[config.mk]
export PLATFORM = ihp-sg13g2
export DESIGN_NAME = branch_resolution_unit
export DESIGN_NICKNAME = d
export VERILOG_FILES = /design/src/rtl/branch_resolution_unit.sv
export SDC_FILE = /design/constraint.sdc
export NUM_CORES = 1
export LEC_CHECK = 0
export BUFFER_PORTS_ARGS = -buffer_cell sg13g2_buf_4
export CAP_MARGIN = 20
export CORE_UTILIZATION = 40
export CTS_BUF_LIST = sg13g2_buf_4
export CTS_CLUSTER_DIAMETER = 40
export DETAILED_ROUTE_END_ITERATION = 10
export GPL_TIMING_DRIVEN = 0
export PLACE_DENSITY_LB_ADDON = 0.1
export SYNTH_ARGS = -nofsm -noshare
export SYNTH_HDL_FRONTEND = slang
export SYNTH_SLANG_ARGS = --single-unit
[constraint.sdc]
create_clock -name clk -period 1.3 [get_ports clk]
set_input_delay 0.065 -clock clk [delete_from_list [all_inputs] [get_ports clk]]
set_output_delay 0.065 -clock clk [all_outputs]
set_load 0.05 [all_outputs]
[src/rtl/branch_resolution_unit.sv]
// Branch resolution unit: checks conditional branches in EX against the
// BTFNT guess made at fetch, squashes wrong-path work in its own pipeline
// copy, and keeps saturating branch/mispredict statistics.
module branch_resolution_unit #(
  parameter int CNT_W = 16
) (
  input  logic             clk,
  input  logic             rst_n,
  input  logic             stall,
  input  logic             halted,
  input  logic             fetch_valid,
  input  logic [4:0]       opcode,
  input  logic [16:0]      branch_target,
  input  logic             cond_EX,
  input  logic             stats_clear,
  output logic             guess_wrong,
  output logic             squash_ID,
  output logic [CNT_W-1:0] branch_count,
  output logic [CNT_W-1:0] mispredict_count
);

  localparam logic [4:0] OP_BT = 5'd23;
  localparam logic [4:0] OP_BF = 5'd24;

  logic advance;
  logic is_cond;
  logic pred_taken;
  logic is_bt;
  logic actual_taken;

  // Only the sign bit of the offset matters for the BTFNT guess.
  logic unused_target_bits;
  assign unused_target_bits = ^branch_target[15:0];

  logic valid_id_q, is_cond_id_q, pred_id_q, bt_id_q;
  logic valid_ex_q, is_cond_ex_q, pred_ex_q, bt_ex_q;
  logic [CNT_W-1:0] branch_cnt_q, branch_cnt_d;
  logic [CNT_W-1:0] mispred_cnt_q, mispred_cnt_d;

  // IF decode: backward conditional branches are guessed taken.
  always_comb begin
    advance    = !(stall | halted);
    is_cond    = (opcode == OP_BT) || (opcode == OP_BF);
    is_bt      = (opcode == OP_BT);
    pred_taken = is_cond & branch_target[16];
  end

  // EX resolution; suppressed while held so a stalled branch pulses once on release.
  always_comb begin
    actual_taken = bt_ex_q ? cond_EX : !cond_EX;
    guess_wrong  = valid_ex_q & is_cond_ex_q & (pred_ex_q != actual_taken) & advance;
    squash_ID    = guess_wrong;
  end

  // IF->ID->EX prediction pipeline; a mispredict kills the two younger entries.
  always_ff @(posedge clk or negedge rst_n) begin
    if (!rst_n) begin
      valid_id_q   <= 1'b0;
      is_cond_id_q <= 1'b0;
      pred_id_q    <= 1'b0;
      bt_id_q      <= 1'b0;
      valid_ex_q   <= 1'b0;
      is_cond_ex_q <= 1'b0;
      pred_ex_q    <= 1'b0;
      bt_ex_q      <= 1'b0;
    end else if (advance) begin
      valid_id_q   <= fetch_valid & !guess_wrong;
      is_cond_id_q <= is_cond;
      pred_id_q    <= pred_taken;
      bt_id_q      <= is_bt;
      valid_ex_q   <= valid_id_q & !guess_wrong;
      is_cond_ex_q <= is_cond_id_q;
      pred_ex_q    <= pred_id_q;
      bt_ex_q      <= bt_id_q;
    end
  end

  // Next counter values: clear wins, otherwise saturating increment on advance.
  always_comb begin
    branch_cnt_d  = branch_cnt_q;
    mispred_cnt_d = mispred_cnt_q;
    if (stats_clear) begin
      branch_cnt_d  = '0;
      mispred_cnt_d = '0;
    end else if (advance) begin
      if (valid_ex_q && is_cond_ex_q && !(&branch_cnt_q))
        branch_cnt_d = branch_cnt_q + CNT_W'(1);
      if (guess_wrong && !(&mispred_cnt_q))
        mispred_cnt_d = mispred_cnt_q + CNT_W'(1);
    end
  end

  // Statistics counter registers.
  always_ff @(posedge clk or negedge rst_n) begin
    if (!rst_n) begin
      branch_cnt_q  <= '0;
      mispred_cnt_q <= '0;
    end else begin
      branch_cnt_q  <= branch_cnt_d;
      mispred_cnt_q <= mispred_cnt_d;
    end
  end

  assign branch_count     = branch_cnt_q;
  assign mispredict_count = mispred_cnt_q;

endmodule

==> impl_metrics.env, run 1 <==
export IMPL_routed_wl_microns=7430
export IMPL_yosysTopAreaCellShare_pct=51.2
export IMPL_avgSynthCellArea_sq_um=17.0
export IMPL_required_ns=1.41
export IMPL_worstSetupStartpointType="flop"
export IMPL_seq_power_share_pct=71.1
export IMPL_slew_headroom_pct=90.2
export IMPL_tightest_slew_ns=0.245
export IMPL_drtAntennaViolNets=0
export IMPL_wl_per_cell_microns=23.9
export IMPL_max_clock_path_buffers=2
export IMPL_synth_top_area_cell="dfrbpq_1"
export IMPL_tns_ns=0
export IMPL_yosys_top_cells_area="dfrbpq_1, mux2_1, nor2_1"
export IMPL_cp_end_kind="flop"
export IMPL_rr_endpoint="mispredict_count[6]$_DFFE_PN0P_"
export IMPL_fillers=527
export IMPL_drv_fanout=0
export IMPL_fin_crit_sh_pct=95.3
export IMPL_outcome="finished, final reports clean"
export IMPL_dp_cells=286
export IMPL_synth_ff_latch_count=40
export IMPL_syn_inst=225
export IMPL_synth_seq_area_share_pct=51.2
export IMPL_crit_end="mispredict_count[6]$_DFFE_PN0P_"
export IMPL_min_path_cells=3
export IMPL_ios=63
export IMPL_slowest_stage="dfrbpq_1"
export IMPL_cts_tree="built"
export IMPL_clockRootBuffer="buf_4"
export IMPL_cts_buffers_inserted=9
export IMPL_p_leak_nw=294
export IMPL_dp_hpwl_microns=5720
export IMPL_combPwrFrac_pct=4.8
export IMPL_port_buffers=46
export IMPL_hold_viol=0
export IMPL_num_tap_cells=0
export IMPL_overflow=0
export IMPL_crit_buf_inv=3
export IMPL_path_delay_family="buffers and inverters"
export IMPL_syn_area_sq_um=3830
export IMPL_crit_cells=7
export IMPL_peakVddDrop_uv=2740
export IMPL_fp_coreArea_sq_um=9210
export IMPL_crit_reg2reg_launch="pred_ex_q$_DFFE_PN0N_"
export IMPL_start_util_pct=41.6
export IMPL_drv_cap=0
export IMPL_path_cells="xor2_1 -> xnor2_1 -> buf_4 -> buf_2 -> inv_1 -> nor4_1 -> mux2_1"
export IMPL_drive_gt1_share_pct=26.0
export IMPL_antenna_found_initial=0
export IMPL_worstPathMaxFanout=5
export IMPL_syn_num_nets=254
export IMPL_cp_startpoint="pred_ex_q$_DFFE_PN0N_"
export IMPL_fin_skew_ns=0.00441
export IMPL_rsz0062_at_grt="true"
export IMPL_die_area_sq_um=17600
export IMPL_cts_sinks=40
export IMPL_p_clk_share_pct=24.1
export IMPL_synth_distinct_cells=27
export IMPL_slew_viol_final=0
export IMPL_via_per_inst=5.90
export IMPL_htree_levels=3
export IMPL_p_sw_uw=372
export IMPL_dieHeight_microns=133
export IMPL_fin_nets=335
export IMPL_crit_type="reg -> reg"
export IMPL_grt_pass1_wl_microns=11500
export IMPL_drc=0
export IMPL_area_delta_synth_final_pct=29.6
export IMPL_worst_r2r_cell_count=7
export IMPL_clkTransAtPathRegs_ns=0.04
export IMPL_min_path_type="in -> reg"
export IMPL_finalSetupViolCount=0
export IMPL_num_antenna_cells=0
export IMPL_grtUsageTotal_pct=5.86
export IMPL_grt_max_degree=9
export IMPL_powerDensity_nw_per_um2=479
export IMPL_gp_congestion=0.518
export IMPL_ys_warnings_count=1
export IMPL_clkLatencyLatePin_ns=0.22
export IMPL_fmax_mhz=807
export IMPL_sw_frac_of_total_pct=15.7
export IMPL_vias=1834
export IMPL_slowest_delay_ns=0.20
export IMPL_finalNonFillerCells=311
export IMPL_p_int_mw=2.00
export IMPL_die_x_microns=133
export IMPL_rows=25
export IMPL_rrSetupSlack_ns=0.06
export IMPL_drt_pass1_iterations=4
export IMPL_grt_pass1_vias=1919
export IMPL_drt_initial_drc_count=96
export IMPL_period_minus_slack_ns=1.24
export IMPL_worst_ep_arrival_time_ns=1.35
[state kept, by name (all words and copies together) (netlist names)]
signal	flops
pred_id_q	1
valid_ex_q	1
is_cond_id_q	1
pred_ex_q	1
is_cond_ex_q	1
mispredict_count	16
bt_ex_q	1
branch_count	16
valid_id_q	1
bt_id_q	1
[cell usage after synthesis]
library cell and number:
buf_2 1, nor4_1 5, nor2_1 27, o21ai_1 7, nor3_1 10, or2_1 2, nor2b_1 7, buf_1 5
a221oi_1 1, xnor2_1 4, inv_1 12, nor4_2 2, nand2_1 15, and2_1 7, nor2_2 1, mux2_1 11
nor3_2 2, a21oi_1 15, and3_1 3, dfrbpq_1 40, a21o_1 1, and4_1 5, buf_4 1, or3_1 3
xor2_1 10, nand3_1 13, nand4_1 15
[cells by family after synthesis]
family                    Yosys count  synth area share, %
AOI/OAI and AO/OA                  24                 5.93
xor gates and xnor gates           14                 5.31
buffers and inverters              19                 3.27
DFF                                40                 51.2
muxes                              11                 5.22
and+or+nand+nor                   117                 29.1
[how the worst min path moves through the flow]
stage                                 start                            to
after floorplan                       rst_n  branch_count[10]$_DFFE_PN0P_
after global routing              opcode[4]           bt_id_q$_DFFE_PN0N_
final                           fetch_valid        valid_id_q$_DFFE_PN0N_
after detailed placement  branch_target[16]         pred_id_q$_DFFE_PN0N_
after global placement            opcode[4]           bt_id_q$_DFFE_PN0N_
after CTS                 branch_target[16]         pred_id_q$_DFFE_PN0N_
[layout make-up]
class	count	area (sq um)	share of cell area (%)
Clock inverter	7	38.1	0.768
Buffer	7	90.7	1.83
Sequential cell	40	1970	39.8
Multi-Input combinational cell	166	1770	35.6
Clock buffer	9	131	2.63
Inverter	12	65.3	1.32
Timing Repair Buffer	70	898	18.1
[cells in the final DEF, fill, tap and decap left out, drive strengths merged]
master       Yosys  layout
a21oi           15      15
and3             3       3
dfrbpq          40      40
mux2            11      11
or2              2       2
and2             7       7
a221oi           1       1
nor2b            7       7
nor4             7       7
nor3            12      12
nand2           15      15
dlygate4sd3      0       1
inv             12      19
a21o             1       1
nor2            28      28
nand4           15      15
xnor2            4       4
o21ai            7       7
and4             5       5
or3              3       3
xor2            10      10
buf              7      85
nand3           13      13
[metrics by stage]
stage | worst slack [ns] | power (mW) | utilization [%] | instance area (sq um) | hold slack, ns
after floorplan | 0.00316 | 1.75 | - | 3840 | 0.162
after global placement | -0.0887 | 1.80 | 48.9 | 4510 | 0.235
after detailed placement | -0.0544 | 1.81 | 50.1 | 4610 | 0.239
after CTS | -0.0244 | 2.37 | 52.3 | 4820 | 0.00133
after global routing | -0.0123 | 2.44 | 53.9 | 4960 | 0.00526
final | 0.0611 | 2.37 | 53.9 | 4960 | 0.0109
[what timing repair did]
item | CTS | global route
pin swaps | 2 | 7
hold buffers | 0 | 1
hold endpoints to repair | 0 | 1
gates resized for setup | 4 | 13
setup buffers | 2 | 6
endpoints found under the setup margin | 16 | 25
[metal layers]
metal / up-vias / wire (microns) / GRT usage (%)
Metal5: - / 0 / 0
Metal4: 0 / 55 / 0
Metal3: 25 / 3620 / 10.5
Metal2: 821 / 3760 / 13.2
Metal1: 988 / - / -
[power by group through the flow]
stage	clock, mW	sequential [mW]	combinational, mW
after global routing	0.627	1.69	0.126
after floorplan	0	1.71	0.0398
after global placement	0	1.71	0.0895
after detailed placement	0	1.71	0.102
final	0.573	1.69	0.113
after CTS	0.576	1.69	0.105
[worst register-to-register path: stages, from the launching register on]
cell and delay, ns:
dfrbpq_1 0.20, xor2_1 0.12, xnor2_1 0.14, buf_4 0.13
buf_2 0.10, inv_1 0.05, nor4_1 0.18, mux2_1 0.20
(Power assumes the default switching activity.)
==> run 2, diff against run 1 <==
BUFFER_PORTS_ARGS = -buffer_cell sg13g2_buf_2   (was -buffer_cell sg13g2_buf_4)
GPL_TIMING_DRIVEN = not set   (was 0)
==> impl_metrics.env, run 2 (synthesis results as in run 1) <==
export IMPL_outcome="finished, final reports clean"
export IMPL_slew_headroom_pct=91.5
export IMPL_ios=63
export IMPL_fillers=550
export IMPL_slew_viol_final=0
export IMPL_final_cell_area_sq_um=4760
export IMPL_crit_type="reg -> reg"
export IMPL_dpl_cell_area_sq_um=4490
export IMPL_seq_area_sq_um=1970
export IMPL_cts_tree="built"
export IMPL_crit_buf_inv=1
export IMPL_grt_pass1_vias=2012
export IMPL_hold_viol=0
export IMPL_grt_max_degree=9
export IMPL_area_delta_synth_final_pct=24.5
export IMPL_fin_crit_sh_pct=91.5
export IMPL_overflow=0
export IMPL_finalSetupViolCount=0
export IMPL_cp_startpoint="mispredict_count[8]$_DFFE_PN0P_"
export IMPL_crit_reg2reg_launch="mispredict_count[8]$_DFFE_PN0P_"
export IMPL_drt_initial_drc_count=94
export IMPL_drv_fanout=0
export IMPL_die_area_sq_um=17600
export IMPL_path_delay_family="simple AND/OR/NAND/NOR gates"
export IMPL_whs_ns=0.0709
export IMPL_metal2_usage_pct=14.5
export IMPL_slowest_delay_ns=0.23
export IMPL_p_clk_share_pct=24.0
export IMPL_drc=0
export IMPL_crit_end="mispredict_count[6]$_DFFE_PN0P_"
export IMPL_routed_wl_microns=7430
export IMPL_cts_buffers_inserted=9
export IMPL_gr_usage_metal3_pct=10.8
export IMPL_rrSetupSlack_ns=0.11
export IMPL_worst_r2r_cell_count=6
export IMPL_p_int_mw=1.99
export IMPL_mostFrequentLayoutCells="buf_2, dfrbpq_1, buf_1"
export IMPL_cp_end_kind="flop"
export IMPL_tns_ns=0
export IMPL_sw_frac_of_total_pct=15.3
export IMPL_slowest_stage="dfrbpq_1"
export IMPL_path_cells="nand4_1 -> nor4_2 -> buf_2 -> and2_1 -> nor4_1 -> mux2_1"
export IMPL_clockRootBuffer="buf_4"
export IMPL_rr_endpoint="mispredict_count[6]$_DFFE_PN0P_"
export IMPL_worstPathMaxFanout=6
export IMPL_crit_cells=6
export IMPL_drv_cap=0
export IMPL_p_leak_nw=296
export IMPL_fin_nets=348
export IMPL_grt_most_used_layer="Metal2"
export IMPL_rows=25
export IMPL_powerDensity_nw_per_um2=493
export IMPL_cts_sinks=40
export IMPL_worst_ep_arrival_time_ns=1.30
export IMPL_clkTransAtPathRegs_ns=0.04
export IMPL_p_sw_uw=360
export IMPL_dieHeight_microns=133
export IMPL_seq_power_share_pct=71.8
export IMPL_grt_pass1_wl_microns=12100
export IMPL_max_clock_path_buffers=2
export IMPL_worstSetupStartpointType="flop"
export IMPL_via_per_inst=5.80
export IMPL_metal4_usage_pct=0
export IMPL_num_antenna_cells=0
export IMPL_place_ws_ns=0.0538
export IMPL_antenna_found_initial=0
export IMPL_wl_per_cell_microns=23.0
export IMPL_dp_hpwl_microns=5790
export IMPL_period_minus_slack_ns=1.19
export IMPL_multi_input_area_sq_um=1770
export IMPL_min_path_type="in -> async"
export IMPL_vias=1873
export IMPL_drtAntennaViolNets=0
export IMPL_rsz0062_at_grt="true"
export IMPL_fp_coreArea_sq_um=9210
export IMPL_required_ns=1.41
export IMPL_start_util_pct=41.6
export IMPL_combPwrFrac_pct=4.2
export IMPL_port_buffers=46
export IMPL_clkLatencyLatePin_ns=0.23
export IMPL_setup_slack_ns=0.110
export IMPL_gp_congestion=0.523
export IMPL_fin_skew_ns=0.00423
export IMPL_drt_pass1_iterations=4
export IMPL_die_x_microns=133
export IMPL_grtUsageTotal_pct=6.21
export IMPL_peakVddDrop_uv=6370
export IMPL_htree_levels=3
export IMPL_num_tap_cells=0
export IMPL_drive_gt1_share_pct=23.8
export IMPL_tightest_slew_ns=0.213
export IMPL_final_common_cell="buf_2"
export IMPL_fmax_mhz=840
## run 2: changes by cell type in the layout (fill, tap and decap cells not counted)
cell           previous run  this run
dfrbpq_2                  7         6
and2_1                    6         7
dfrbpq_1                 33        34
buf_1                    20        34
nor4_2                    3         4
buf_8                     4         1
buf_2                     4        52
buf_4                    57         9
and2_2                    1         0
dlygate4sd3_1             1         3
inv_1                    19        18
nor4_1                    4         3
## run 2: power by group through the flow
| stage | clock network (mW) | logic [mW] | registers (mW) |
|---|---|---|---|
| 6_report | 0.563 | 0.0986 | 1.69 |
| 5_1_grt | 0.638 | 0.112 | 1.69 |
| 4_1_cts | 0.584 | 0.0984 | 1.69 |
| 3_5_place_dp | 0 | 0.0903 | 1.71 |
| 3_3_place_gp | 0 | 0.0889 | 1.71 |
| 2_1_floorplan | 0 | 0.0398 | 1.71 |
## run 2: worst reg2reg max path: cells and delay by family (launching register included)
kind	cells	stage delay, ns
flops	1	0.23
buf+inv	1	0.13
simple gates	4	0.57
mux	1	0.14
## run 2: worst min path at each step
stage                                 start                               end  slack, ns  depth (start not counted)
after floorplan                       rst_n      branch_count[10]$_DFFE_PN0P_       0.16                          0
after global placement            opcode[4]               bt_id_q$_DFFE_PN0N_       0.24                          3
after detailed placement  branch_target[16]             pred_id_q$_DFFE_PN0N_       0.24                          3
after CTS                       fetch_valid            valid_id_q$_DFFE_PN0N_      0.002                          3
after global routing                  rst_n  mispredict_count[13]$_DFFE_PN0P_       0.06                          1
final                                 rst_n  mispredict_count[13]$_DFFE_PN0P_       0.07                          1
## run 2: area by class of cell
cell class / instances / share of cell area, %
sequential: 40 / 41.4
multi-input combinational: 166 / 37.2
timing repair buffer: 90 / 16.6
clock buffer: 9 / 2.74
inverter: 12 / 1.37
clock inverter: 6 / 0.685
## run 2: repair_timing
action | in CTS | in global routing
hold endpoints to repair | 2 | 1
hold buffers | 2 | 1
setup endpoints to repair | 2 | 13
resized for setup | 0 | 4
setup buffers | 2 | 1
pin swaps | 1 | 1
## run 2: metrics by stage
step | power, mW | util [%] | std cells
2_1_floorplan | 1.75 | - | 225
3_3_place_gp | 1.80 | 48.8 | 302
3_5_place_dp | 1.80 | 48.8 | 302
4_1_cts | 2.37 | 51.1 | 321
5_1_grt | 2.44 | 51.7 | 323
6_report | 2.35 | 51.7 | 323
## run 2: routing by layer
layer   routed length (microns)  up-vias
Metal5                        0        -
Metal4                       83        0
Metal3                     3610       22
Metal2                     3740      836
Metal1                        -     1015
